[src/rtl/ofs_plat_prim_burst_pkg.sv]
// Shared burst-count encoding constants and the burstcount-to-beats conversion
// used by the multi-channel SOP/EOP tracker.
package ofs_plat_prim_burst_pkg;

  localparam int BURST_ORIGIN_AXI    = 0;
  localparam int BURST_ORIGIN_AVALON = 1;

  // Wide enough for any practical BURST_CNT_WIDTH plus the extra beat bit.
  localparam int MAX_BEAT_W = 33;
  typedef logic [MAX_BEAT_W-1:0] beat_cnt_t;

  // An illegal Avalon zero burst is tracked as a single beat so the stream
  // resynchronises on the next flit.
  function automatic beat_cnt_t burst_to_beats(input beat_cnt_t bc, input int origin);
    if (origin == BURST_ORIGIN_AVALON)
      return (bc == '0) ? beat_cnt_t'(1) : bc;
    return bc + beat_cnt_t'(1);
  endfunction

endpackage

[src/rtl/ofs_plat_prim_burst_chan_ctr.sv]
// Per-channel burst position state: in-burst flag, flits remaining and the
// beat index of the next flit on this channel.
module ofs_plat_prim_burst_chan_ctr #(
  parameter int BEAT_W = 8
) (
  input  logic              clk,
  input  logic              reset_n,
  input  logic              upd,
  input  logic [BEAT_W-1:0] beats,
  output logic              sop,
  output logic              eop,
  output logic [BEAT_W-1:0] beat_idx,
  output logic              in_burst,
  output logic              in_burst_nxt
);

  logic [BEAT_W-1:0] flits_rem;
  logic [BEAT_W-1:0] beat_cnt;
  logic [BEAT_W-1:0] flits_rem_nxt;
  logic [BEAT_W-1:0] beat_cnt_nxt;

  assign sop      = ~in_burst;
  assign eop      = sop ? (beats == BEAT_W'(1)) : (flits_rem == BEAT_W'(1));
  assign beat_idx = sop ? '0 : beat_cnt;

  always_comb begin
    in_burst_nxt  = in_burst;
    flits_rem_nxt = flits_rem;
    beat_cnt_nxt  = beat_cnt;
    if (upd) begin
      if (eop) begin
        in_burst_nxt  = 1'b0;
        flits_rem_nxt = '0;
        beat_cnt_nxt  = '0;
      end else if (sop) begin
        in_burst_nxt  = 1'b1;
        flits_rem_nxt = beats - BEAT_W'(1);
        beat_cnt_nxt  = BEAT_W'(1);
      end else begin
        flits_rem_nxt = flits_rem - BEAT_W'(1);
        beat_cnt_nxt  = beat_cnt + BEAT_W'(1);
      end
    end
  end

  always_ff @(posedge clk or negedge reset_n) begin
    if (!reset_n) begin
      in_burst  <= 1'b0;
      flits_rem <= '0;
      beat_cnt  <= '0;
    end else begin
      in_burst  <= in_burst_nxt;
      flits_rem <= flits_rem_nxt;
      beat_cnt  <= beat_cnt_nxt;
    end
  end

endmodule

[src/rtl/ofs_plat_prim_burstcount_sop_tracker_mc.sv]
// Tracks start/end of burst independently for NUM_CHANNELS interleaved
// streams; reports SOP/EOP/beat index of the addressed flit combinationally.
module ofs_plat_prim_burstcount_sop_tracker_mc
  import ofs_plat_prim_burst_pkg::*;
#(
  parameter int BURST_CNT_WIDTH = 7,
  parameter int NUM_CHANNELS    = 1,
  parameter int BURST_ORIGIN    = 1,
  localparam int CHAN_W = (NUM_CHANNELS > 1) ? $clog2(NUM_CHANNELS) : 1,
  localparam int BEAT_W = BURST_CNT_WIDTH + 1
) (
  input  logic                       clk,
  input  logic                       reset_n,
  input  logic                       flit_valid,
  input  logic [CHAN_W-1:0]          flit_chan,
  input  logic [BURST_CNT_WIDTH-1:0] burstcount,
  output logic                       sop,
  output logic                       eop,
  output logic [BEAT_W-1:0]          beat_idx,
  output logic [NUM_CHANNELS-1:0]    chan_in_burst,
  output logic                       idle,
  output logic                       err_zero_burst,
  output logic                       err_bad_chan
);

  // Every encodable channel number gets a slot; slots beyond NUM_CHANNELS
  // read as zero, which is exactly the required response to a bad channel.
  localparam int CHAN_SLOTS = 1 << CHAN_W;

  logic              chan_ok;
  logic              zero_burst;
  logic              any_in_burst_nxt;
  logic [BEAT_W-1:0] beats;
  logic              slot_sop    [CHAN_SLOTS];
  logic              slot_eop    [CHAN_SLOTS];
  logic [BEAT_W-1:0] slot_idx    [CHAN_SLOTS];
  logic              slot_ib     [CHAN_SLOTS];
  logic              slot_ib_nxt [CHAN_SLOTS];

  assign chan_ok = (32'(flit_chan) < NUM_CHANNELS);
  assign beats   = BEAT_W'(burst_to_beats(beat_cnt_t'(burstcount), BURST_ORIGIN));

  for (genvar i = 0; i < CHAN_SLOTS; i++) begin : g_chan
    if (i < NUM_CHANNELS) begin : g_ctr
      ofs_plat_prim_burst_chan_ctr #(
        .BEAT_W(BEAT_W)
      ) u_ctr (
        .clk          (clk),
        .reset_n      (reset_n),
        .upd          (flit_valid && chan_ok && (flit_chan == CHAN_W'(i))),
        .beats        (beats),
        .sop          (slot_sop[i]),
        .eop          (slot_eop[i]),
        .beat_idx     (slot_idx[i]),
        .in_burst     (slot_ib[i]),
        .in_burst_nxt (slot_ib_nxt[i])
      );
    end else begin : g_unused
      assign slot_sop[i]    = 1'b0;
      assign slot_eop[i]    = 1'b0;
      assign slot_idx[i]    = '0;
      assign slot_ib[i]     = 1'b0;
      assign slot_ib_nxt[i] = 1'b0;
    end
  end

  assign sop      = slot_sop[flit_chan];
  assign eop      = slot_eop[flit_chan];
  assign beat_idx = slot_idx[flit_chan];

  always_comb begin
    chan_in_burst    = '0;
    any_in_burst_nxt = 1'b0;
    for (int i = 0; i < NUM_CHANNELS; i++) begin
      chan_in_burst[i] = slot_ib[i];
      any_in_burst_nxt = any_in_burst_nxt | slot_ib_nxt[i];
    end
  end

  assign zero_burst = flit_valid && chan_ok && sop &&
                      (BURST_ORIGIN == BURST_ORIGIN_AVALON) && (burstcount == '0);

  always_ff @(posedge clk or negedge reset_n) begin
    if (!reset_n) begin
      idle           <= 1'b1;
      err_zero_burst <= 1'b0;
      err_bad_chan   <= 1'b0;
    end else begin
      idle           <= ~any_in_burst_nxt;
      err_zero_burst <= err_zero_burst | zero_burst;
      err_bad_chan   <= err_bad_chan | (flit_valid && !chan_ok);
    end
  end

endmodule
[config.mk]
export PLATFORM = asap7
export DESIGN_NAME = ofs_plat_prim_burstcount_sop_tracker_mc
export DESIGN_NICKNAME = d
export VERILOG_FILES = /design/src/rtl/ofs_plat_prim_burst_pkg.sv /design/src/rtl/ofs_plat_prim_burst_chan_ctr.sv /design/src/rtl/ofs_plat_prim_burstcount_sop_tracker_mc.sv
export SDC_FILE = /design/constraint.sdc
export NUM_CORES = 1
export LEC_CHECK = 0
export ABC_AREA = 1
export BUFFER_PORTS_ARGS = -buffer_cell BUFx2_ASAP7_75t_R
export CAP_MARGIN = 20
export CORE_ASPECT_RATIO = 1.5
export CORE_MARGIN = 1.5
export CORE_UTILIZATION = 45
export CORNER = TC
export CTS_CLUSTER_DIAMETER = 15
export CTS_CLUSTER_SIZE = 24
export DETAILED_ROUTE_END_ITERATION = 6
export GPL_ROUTABILITY_DRIVEN = 0
export PLACE_DENSITY = 0.64
export RECOVER_POWER = 25
export SYNTH_ARGS = -nofsm -noshare
export SYNTH_HDL_FRONTEND = slang
export SYNTH_SLANG_ARGS = --single-unit
[constraint.sdc]
# times in ps, capacitances in fF
create_clock -name clk -period 520 [get_ports clk]
set_clock_uncertainty 10 [all_clocks]
set_input_delay 26 -clock clk [delete_from_list [all_inputs] [get_ports clk]]
set_output_delay 26 -clock clk [all_outputs]
set_load 0.5 [all_outputs]
**Yosys cells after proc, flatten, opt, wreduce, memory -nomap -nowiden**

Index checks and enable logic that the tools add are counted.
Widths: inputs -> output; s select.

- Flip-flop bits (word level): 20
- Input bits: 11
- Output and inout bits: 14

- Add/subtract/negate cells: 3
- Order comparisons: 2
- Eq/ne operators: 2
- Multiplexer cells: 18
- Bitwise operators: 6
- Reduce and logical (&&, ||, !) cells: 7

Operator list:

| operator | count |
|---|---|
| $mux 8 | 8 |
| $mux 1 | 9 |
| $add 8x1->8 const B | 1 |
| $eq 8x1->1 const B | 1 |
| $sub 7x1->8 const B | 1 |
| $sub 8x1->8 const B | 1 |
| $eq 7x1->1 const B | 1 |
| $logic_not 7->1 | 1 |
| $mux 7 | 1 |
| $logic_and 1x1->1 | 5 |
| $not 1->1 | 3 |
| $ge 2x2->1 const B | 1 |
| $not 1->2 | 1 |
| $or 1x1->1 | 2 |
| $logic_not 1->1 | 1 |
| $lt 1x1->1 const B | 1 |

**Logic depth before layout (Yosys ltp)**

Gate-level depths: netlist (run 1).

- Depth in word-level cells: 7
- Mapped depth: 8

**Modules after synthesis**

Synthesis (run 1) repeated with hierarchy kept, for this count alone.

- Cell total of the unflattened synthesis: 186
- Area total of the unflattened synthesis: 23.270 um^2

Modules (own cells, without submodules):

| module | times used | cells each | area each (um^2) | seq. area each (um^2) |
|---|---|---|---|---|
| ofs_plat_prim_burst_chan_ctr | 1 | 145 | 18.939 | 6.444 |
| ofs_plat_prim_burstcount_sop_tracker_mc | 1 | 41 | 4.330 | 1.137 |

**Least setup slack after synthesis (run 1)**

No wires, ideal clock.

- Kind: register to register
- From: reg g_chan[0].g_ctr.u_ctr.flits_rem[1]
- To: reg g_chan[0].g_ctr.u_ctr.flits_rem[7]
- Arrival time: 211.5 ps
- Data required time: 487.1 ps
- Setup slack: 275.6 ps
- Cell stages (with the launch flop): 7
- Path buffers: 0
- Path through: DFFASRHQNx1 > NAND2x1 > NOR2x1 > NAND2x1 > NOR2x2 > AO21x1 > AOI21x1

- Word-level cells in the longest chain between the ends: 3
- Elaborated cells on any way between the ends: 5
- Those cells by class: add/sub: 1; eq/ne: 1; mux: 3

Ends and longest elaborated chain:

| item | line | text |
|---|---|---|
| start, declared | ofs_plat_prim_burst_chan_ctr.sv:17 | `logic [BEAT_W-1:0] flits_rem;` |
| start signal, assigned | ofs_plat_prim_burst_chan_ctr.sv:53 | `flits_rem <= flits_rem_nxt;` |
| $sub 8x1->8 or $eq 8x1->1 (tied branches) | ofs_plat_prim_burst_chan_ctr.sv:40, ofs_plat_prim_burst_chan_ctr.sv:23 |  |
| $mux 8 or $mux 1 (tied branches) | ofs_plat_prim_burst_chan_ctr.sv:35, ofs_plat_prim_burst_chan_ctr.sv:23 |  |
| $mux 8 (*) | ofs_plat_prim_burst_chan_ctr.sv:31 | `if (eop) begin` |

Mark *: on every way between the ends. The rest lies on a longest branch, timed or not.
A chain may end at the register's enable or synchronous reset.

**Worst setup path in the final report (run 1)**

- From: reg g_chan[0].g_ctr.u_ctr.in_burst
- To: out eop

- Word-level cells in the longest chain between the ends: 4

Ends and longest elaborated chain:

| item | line | text |
|---|---|---|
| start, declared | ofs_plat_prim_burst_chan_ctr.sv:13 | `output logic in_burst,` |
| start signal, assigned | ofs_plat_prim_burst_chan_ctr.sv:52 | `in_burst <= in_burst_nxt;` |
| $mux 1 | ofs_plat_prim_burst_chan_ctr.sv:23 | `assign eop = sop ? (beats == BEAT_W'(1)) : (flits_rem == BEAT_W'(1));` |
| $mux 1 (implied by the code) (3 in a row) | ofs_plat_prim_burstcount_sop_tracker_mc.sv:68 | `assign eop = slot_eop[flit_chan];` |
| end, declared | ofs_plat_prim_burstcount_sop_tracker_mc.sv:18 | `output logic eop,` |

Every way passes these cells. The select of a mux whose other input is x is not followed.

==> results.cfg, run 1 <==
[status]
status = finished, final reports clean

[clocking]
clock_tree.root_cell = BUFx2
cts_buffer_depth = 2
clock-sinks = 20
post-cts-setup-buffers = 0
clk_latency_ps = 46
htreeDepth = 1
cts_buffers = 3
cts_tree = built
clkSlewWorstSetupHoldPaths_ps = 34

[worst_setup_path]
required_ps = 484
worstPathMaxFanout = 19
reg2reg_setup_slack_ps = 209
cp-end-kind = primary output
ff2ff_path_depth = 6
cp_data_arrival_time_ps = 320
start_kind = register
timing.rr.end = g_chan[0].g_ctr.u_ctr.in_burst
cpPeakStageDelay_ps = 111
slowest_stage = DFFASRHQNx1
r2r_start = g_chan[0].g_ctr.u_ctr.in_burst
crit_type = register to primary output
cp_cell_sequence = INVx2 -> AND3x1 -> NAND3x1 -> AOI21x1 -> BUFx2

[min_path]
min_from = burstcount[2]
hold_class = input port to register
holdPathStages = 4
hold_end = g_chan[0].g_ctr.u_ctr.flits_rem[2]

[yosys]
yosysTopAreaCell = DFFASRHQNx1
synth_cells = 167
ys_seq_area_frac = 0.348
synthTopCellsByArea = DFFASRHQNx1 35%, NOR2x1 9.2%, AOI21x1 6.4%, AND3x1 4.8%, OAI21x1 4.8%
synthDistinctLibCells = 27
yosys_register_bits = 20
syn_avg_cell_area_um2 = 0.130
synth_top_area_share = 0.348
ys_warn_count = 1
syn_area_um2 = 21.8

[power]
p_seq_frac = 0.417
p_switching_mw = 0.0512
pwr-share-clk = 0.197
leakage_nw = 17.9
combPwrFrac = 0.387
p_sw_frac = 0.383
power_per_cell_area_nw_per_um2 = 5040
irDropWorstVdd_mv = 2.35
p_int_mw = 0.0825

[detailed_routing]
drc = 0
dr.pass1.iters = 2
vias = 1499
wire_per_inst_um = 1.45
routed_wl_um = 404
ant_nets = 0
vias_per_cell = 5.39
drt_iter0_drc = 37

[global_routing]
grt_usage = 0.0523
grt_pass1_vias = 1514
grt_pass1_wl_um = 693
overflow = 0
grt_max_degree = 20

[floorplanning]
io_pins = 25
die_area_um2 = 99.9
fp-row-count = 31
die_y_um = 11.5
die_width_um = 8.68
core-area_um2 = 47.0
start_util = 0.463

[final_layout]
multi_input_area_um2 = 12.5
final_cell_mix = 34 x BUFx2, 23 x NOR2x1, 22 x INVx1, 20 x DFFASRHQNx1, 20 x TIEHIx1
area_delta_synth_final_pct = 21.9
drive_gt1_frac = 0.310
final_core_util = 0.565
nets = 228
layout_commonest_cell = BUFx2
diodes = 0
fillers = 258
final-seq-area_um2 = 7.58

[placement]
hpwl_um = 331
port_buffers = 24
post-place-ws_ps = 214

[sta]
tns_ps = 0
fin_crit_sh = 0.684
tightestPinTransition_ps = 117
worst_slack_ps = 164
finalHoldViolCount = 0
rsz0062_at_grt = no
slew_headroom = 0.635
finalCriticalPeriod_ps = 356
timing.final.max_slew_violations = 0
setup_viol = 0
fmax_ghz = 2.81

[run]
drv_cap = 0
-- cell families after synthesis --
group / after synthesis / share of synthesized area
xor+xnor: 4 / 0.0295
compound gates: 40 / 0.206
buf+inv: 30 / 0.0764
other cells: 1 / 0.00201
flops: 20 / 0.348
simple gates: 72 / 0.338
-- layout make-up --
cell class,instances,share of cell area
multi-input cells,116,0.470
flip-flops and latches,20,0.286
repair buffers,31,0.0852
well taps,62,0.0681
inverters,25,0.0429
tie cells,20,0.0330
clock buffers,4,0.0148
-- worst max-delay path, delay by kind of cell, from the launching register on --
family	cells	cell delay, ps
buffers and inverters	2	89
and+or+nand+nor	2	57
AOI/OAI and AO/OA	1	14
DFF	1	111
-- metal layers --
| metal | track usage | routed length (µm) |
|---|---|---|
| M7 | 0 | 0 |
| M6 | 0 | 0 |
| M5 | 0.0200 | 13 |
| M4 | 0.0133 | 28 |
| M3 | 0.118 | 223 |
| M2 | 0.100 | 139 |
-- repair_timing --
action,4_1_cts,5_1_grt
gates resized for setup,0,0
hold buffers,7,0
hold endpoints to repair,23,0
-- registers in the layout, summed over array words and instances, names as in the netlist --
name	count
err_zero_burst	1
g_chan.g_ctr.u_ctr.in_burst	1
err_bad_chan	1
idle	1
g_chan.g_ctr.u_ctr.beat_cnt	8
g_chan.g_ctr.u_ctr.flits_rem	8
-- cell usage after synthesis (all sizes together) --
cell type  count
AND2           9
AND3          13
AO21          10
AOI21         12
AOI22          1
BUF            5
DFFASRHQN     20
INV           25
NAND2         10
NAND3          4
NOR2          29
NOR3           3
OA21           5
OA31           1
OAI21          9
OAI22          2
OR2            1
OR3            3
TIEHI          1
XOR2           4
-- metrics by stage --
step,hold WS (ps),cells,power (mW),cell area [µm²]
2_1_floorplan,-10.7,186,0.0994,22.6
3_3_place_gp,32.5,267,0.108,25.6
3_5_place_dp,32.8,267,0.108,25.6
4_1_cts,0.343,278,0.135,26.5
5_1_grt,0.0895,278,0.139,26.5
6_report,2.01,278,0.134,26.5
-- power by group through the flow --
stage	combinational [mW]	clock, mW	sequential (mW)
after detailed placement	0.0509	0	0.0572
after CTS	0.0519	0.0268	0.0559
final	0.0517	0.0263	0.0557
after global routing	0.0545	0.0283	0.0566
after floorplan	0.0444	0	0.0550
after global placement	0.0505	0	0.0570
-- how the worst max path moves through the flow --
stage                                         endpoint  depth (start not counted)                          startpoint  slack [ps]
floorplan           g_chan[0].g_ctr.u_ctr.flits_rem[7]                          6  g_chan[0].g_ctr.u_ctr.flits_rem[1]         276
global placement                                  idle                          5      g_chan[0].g_ctr.u_ctr.in_burst         219
detailed placement      g_chan[0].g_ctr.u_ctr.in_burst                          6      g_chan[0].g_ctr.u_ctr.in_burst         214
CTS                                                eop                          5      g_chan[0].g_ctr.u_ctr.in_burst         161
global route                                       eop                          5      g_chan[0].g_ctr.u_ctr.in_burst         149
finish                                             eop                          5      g_chan[0].g_ctr.u_ctr.in_burst         164
No activity file was read; power rests on OpenSTA's default activity.
==> inputs of run 2 (changes only) <==
Settings changed: PLACE_DENSITY 0.64 to 0.66.
Clock period 520 ps to 300 ps, I/O delays scaled along.
==> results.cfg, run 2 (synthesis results as in run 1) <==
[sta]
tightestPinTransition_ps = 92.2
fin_crit_sh = 0.897
finalCriticalPeriod_ps = 269
finalHoldViolCount = 0
slew_headroom = 0.712
rsz0062_at_grt = no
worst_slack_ps = 30.8
setup_viol = 0
tns_ps = 0
fmax_ghz = 3.72
timing.final.max_slew_violations = 0

[worst_setup_path]
cp_cell_sequence = NAND2x1 -> NOR2x1 -> NAND2x1 -> NOR2x2 -> AO21x1 -> AOI21x1
cpPeakStageDelay_ps = 82
ff2ff_path_depth = 6
worstPathMaxFanout = 5
start_kind = register
timing.rr.end = g_chan[0].g_ctr.u_ctr.flits_rem[7]
required_ps = 318
slowest_stage = DFFASRHQNx1
critical_path_buf_inv_count = 0
cp_data_arrival_time_ps = 287
cp-end-kind = register
path_delay_family = simple AND/OR/NAND/NOR gates
crit_type = register to register
r2r_start = g_chan[0].g_ctr.u_ctr.flits_rem[1]
critical_path.most_common_cell = NAND2x1
reg2reg_setup_slack_ps = 31

[clocking]
htreeDepth = 1
cts_buffer_depth = 2
cts_buffers = 3
post-cts-setup-buffers = 0
clk_latency_ps = 47
clock-sinks = 20
cts_tree = built
clkSlewWorstSetupHoldPaths_ps = 34
clock_tree.root_cell = BUFx2

[final_layout]
layout_commonest_cell = BUFx2
finalInstanceArea_um2 = 26.8
fillers = 276
nets = 234
diodes = 0
final_cell_mix = 37 x BUFx2, 23 x NOR2x1, 22 x INVx1, 20 x DFFASRHQNx1, 20 x TIEHIx1
drive_gt1_frac = 0.326
area_delta_synth_final_pct = 23.3
largestRegisters = g_chan.g_ctr.u_ctr.beat_cnt: 8 flops, g_chan.g_ctr.u_ctr.flits_rem: 8 flops

[floorplanning]
io_pins = 25
start_util = 0.463
die_area_um2 = 99.9
core-area_um2 = 47.0
die_width_um = 8.68
die_y_um = 11.5
fp-row-count = 31

[detailed_routing]
wire_per_inst_um = 1.49
drc = 0
m4_wirelength_um = 22
vias = 1536
dr.pass1.iters = 2
wl_m2_um = 139
routed_wl_um = 423
drt_iter0_drc = 42
vias_per_cell = 5.43
m3_length_um = 249
ant_nets = 0

[power]
p_sw_frac = 0.399
power_per_cell_area_nw_per_um2 = 8310
p_switching_mw = 0.0889
leakage_nw = 18.2
combPwrFrac = 0.422
irDropWorstVdd_mv = 3.53
p_seq_frac = 0.427
pwr-share-clk = 0.151
p_int_mw = 0.134

[global_routing]
grt_pass1_vias = 1560
overflow = 0
grt_usage = 0.0539
grt_max_degree = 21
grt_pass1_wl_um = 713

[min_path]
holdPathStages = 4
min_from = flit_valid
hold_end = g_chan[0].g_ctr.u_ctr.beat_cnt[0]
hold_class = input port to register

[placement]
post-place-ws_ps = 38.3
place_area_um2 = 25.9
port_buffers = 24
hpwl_um = 353

[run]
drv_cap = 0

[status]
status = finished, final reports clean
run 2: cell count changes in the layout (fill, tap and decap cells not counted):
cell	delta
BUFx2	+3
BUFx3	+3
BUFx8	-1
run 2: power by group through the flow:
stage | Clock (mW) | Combinational [mW] | Sequential, mW
finish | 0.0336 | 0.0941 | 0.0953
detailed placement | 0 | 0.0923 | 0.0978
global route | 0.0368 | 0.0988 | 0.0964
floorplan | 0 | 0.0770 | 0.0953
global placement | 0 | 0.0911 | 0.0971
CTS | 0.0347 | 0.0946 | 0.0955
run 2: area by class of cell:
type	instances	area, µm²	share of cell area
Clock buffer	3	0.219	0.00815
Inverter	25	1.14	0.0424
Multi-Input combinational cell	116	12.5	0.465
Sequential cell	20	7.58	0.282
Tap cell	62	1.81	0.0674
Tie cell	20	0.875	0.0326
Timing Repair Buffer	37	2.74	0.102
run 2: how the worst max path moves through the flow:
stage | from | to | cells after the start
final | g_chan[0].g_ctr.u_ctr.flits_rem[1] | g_chan[0].g_ctr.u_ctr.flits_rem[7] | 6
after floorplan | g_chan[0].g_ctr.u_ctr.flits_rem[1] | g_chan[0].g_ctr.u_ctr.flits_rem[7] | 6
after global placement | g_chan[0].g_ctr.u_ctr.flits_rem[1] | g_chan[0].g_ctr.u_ctr.flits_rem[7] | 6
after global routing | g_chan[0].g_ctr.u_ctr.in_burst | eop | 5
after detailed placement | g_chan[0].g_ctr.u_ctr.flits_rem[1] | g_chan[0].g_ctr.u_ctr.flits_rem[7] | 6
after CTS | g_chan[0].g_ctr.u_ctr.in_burst | eop | 5
run 2: per-stage QoR:
stage | hold slack, ps | utilization | instances | power [mW]
6_report | 3.47 | 0.571 | 283 | 0.223
3_3_place_gp | 20.8 | 0.551 | 270 | 0.188
5_1_grt | 0.256 | 0.571 | 283 | 0.232
2_1_floorplan | -21.7 | - | 186 | 0.172
3_5_place_dp | 22.1 | 0.551 | 270 | 0.190
4_1_cts | 2.33 | 0.571 | 283 | 0.225
run 2: worst register-to-register path: stages, from the launching register on:
cell	delay, ps
DFFASRHQNx1	82
NAND2x1	37
NOR2x1	30
NAND2x1	29
NOR2x2	21
AO21x1	29
AOI21x1	12
run 2: what timing repair did:
action / 4_1_cts / 5_1_grt
endpoints found under the hold margin: 28 / 0
hold buffers: 10 / 0
gates resized for setup: 0 / 0
run 2: metal layers:
metal  up-vias  track usage  part of all wire
M7           -            0                 0
M6           0            0                 0
M5           0       0.0180             0.028
M4          10       0.0125             0.052
M3          45        0.130              0.59
M2         856       0.0961              0.33
M1         625            -                 -
==> inputs of run 3 (changes only) <==
Settings changed: CORE_UTILIZATION 45 to 50, PLACE_DENSITY 0.66 to 0.72.
==> results.cfg, run 3 (synthesis results as in run 1) <==
[worst_setup_path]
ff2ff_path_depth = 6
cpPeakStageDelay_ps = 77
critical_path_buf_inv_count = 1
required_ps = 275
timing.rr.end = g_chan[0].g_ctr.u_ctr.flits_rem[7]
path_delay_family = simple AND/OR/NAND/NOR gates
crit_type = register to primary output
cp_data_arrival_time_ps = 245
worstPathMaxFanout = 3
reg2reg_setup_slack_ps = 31
start_kind = register
r2r_start = g_chan[0].g_ctr.u_ctr.flits_rem[1]
cp_cell_sequence = NAND2x1 -> NOR2x1 -> NAND3x1 -> AOI21x1 -> BUFx2
cp-end-kind = primary output
slowest_stage = DFFASRHQNx1

[power]
leakage_nw = 18.3
irDropWorstVdd_mv = 4.94
p_total_mw = 0.224
power_per_cell_area_nw_per_um2 = 8340

[clocking]
cts_tree = built
clock_tree.root_cell = BUFx2
cts_buffers = 3
clock-sinks = 20
clkSlewWorstSetupHoldPaths_ps = 35
clk_latency_ps = 47
ctsResizeCount = 0
htreeDepth = 1
cts_buffer_depth = 2

[final_layout]
drive_gt1_frac = 0.329
layout_commonest_cell = BUFx2
largestRegisters = g_chan.g_ctr.u_ctr.beat_cnt: 8 flops, g_chan.g_ctr.u_ctr.flits_rem: 8 flops
finalInstanceArea_um2 = 26.8
multi_input_area_um2 = 12.5
nets = 235
diodes = 0
final_cell_mix = 37 x BUFx2, 23 x NOR2x1, 22 x INVx1, 20 x DFFASRHQNx1, 20 x TIEHIx1
final_core_util = 0.641
fillers = 223
final_cells = 280
area_delta_synth_final_pct = 23.2
final-seq-area_um2 = 7.58

[detailed_routing]
vias_per_cell = 5.58
drc = 0
drt_iter0_drc = 30
routed_wl_um = 415
dr.pass1.iters = 2
vias = 1562
ant_nets = 0
wire_per_inst_um = 1.48

[min_path]
hold_class = input port to register
hold_end = err_bad_chan
min_from = flit_chan
holdPathStages = 3

[floorplanning]
start_util = 0.520
core-area_um2 = 41.9
io_pins = 25
die_y_um = 11.1
die_width_um = 8.39
fp-row-count = 29
die_area_um2 = 92.9

[placement]
post-place-ws_ps = 33.7
hpwl_um = 348
place_area_um2 = 25.8
port_buffers = 24
dpl.cell_count = 266

[status]
status = finished, final reports clean

[sta]
rsz0062_at_grt = no
fin_hold_ws_ps = 1.90
finalHoldViolCount = 0
finalCriticalPeriod_ps = 270
worst_slack_ps = 29.8
tns_ps = 0
tightestPinTransition_ps = 93.1
fin_crit_sh = 0.901
setup_viol = 0
fmax_ghz = 3.70
slew_headroom = 0.709
timing.final.max_slew_violations = 0

[global_routing]
grt_pass1_wl_um = 705
grt_pass1_vias = 1569
busiest_layer = M3
use_m2 = 0.111
use_m4 = 0.0113
grt_usage = 0.0577
m3_usage = 0.135
grt_max_degree = 21
overflow = 0

[run]
drv_cap = 0
[run 3: how the worst max path moves through the flow]
| stage | endpoint | slack, ps | from | depth (start not counted) |
|---|---|---|---|---|
| final | eop | 30 | g_chan[0].g_ctr.u_ctr.flits_rem[2] | 5 |
| after global placement | g_chan[0].g_ctr.u_ctr.flits_rem[7] | 41 | g_chan[0].g_ctr.u_ctr.flits_rem[1] | 6 |
| after detailed placement | g_chan[0].g_ctr.u_ctr.flits_rem[7] | 34 | g_chan[0].g_ctr.u_ctr.flits_rem[1] | 6 |
| after floorplan | g_chan[0].g_ctr.u_ctr.flits_rem[7] | 56 | g_chan[0].g_ctr.u_ctr.flits_rem[1] | 6 |
| after CTS | eop | 7 | g_chan[0].g_ctr.u_ctr.in_burst | 5 |
| after global routing | eop | 21 | g_chan[0].g_ctr.u_ctr.flits_rem[2] | 5 |
[run 3: repair_timing]
action	CTS	global route
setup buffers	0	1
hold buffers	10	0
setup endpoints to repair	0	1
hold endpoints to repair	28	0
[run 3: cell type report]
cell class / instances / share of cell area
tap: 58 / 0.0631
timing repair buffer: 38 / 0.105
sequential: 20 / 0.283
inverter: 25 / 0.0424
clock buffer: 3 / 0.00816
multi-input combinational: 116 / 0.465
tie: 20 / 0.0326
[run 3: tightest hold or removal path, stage by stage]
cell    delay, ps
BUFx2          23
AO21x1         24
BUFx2          17
[run 3: per-layer routing]
layer  wire length (µm)  share of wire
M6                    0              0
M4                   28          0.067
M2                  136           0.33
M3                  240           0.58
M5                    9          0.022
M7                    0              0
[run 3: where the power goes]
group / total (mW) / switching (mW) / internal, mW
combinational: 0.0948 / 0.0510 / 0.0438
sequential: 0.0950 / 0.0147 / 0.0803
clock: 0.0340 / 0.0235 / 0.0105
total: 0.224 / 0.0892 / 0.135
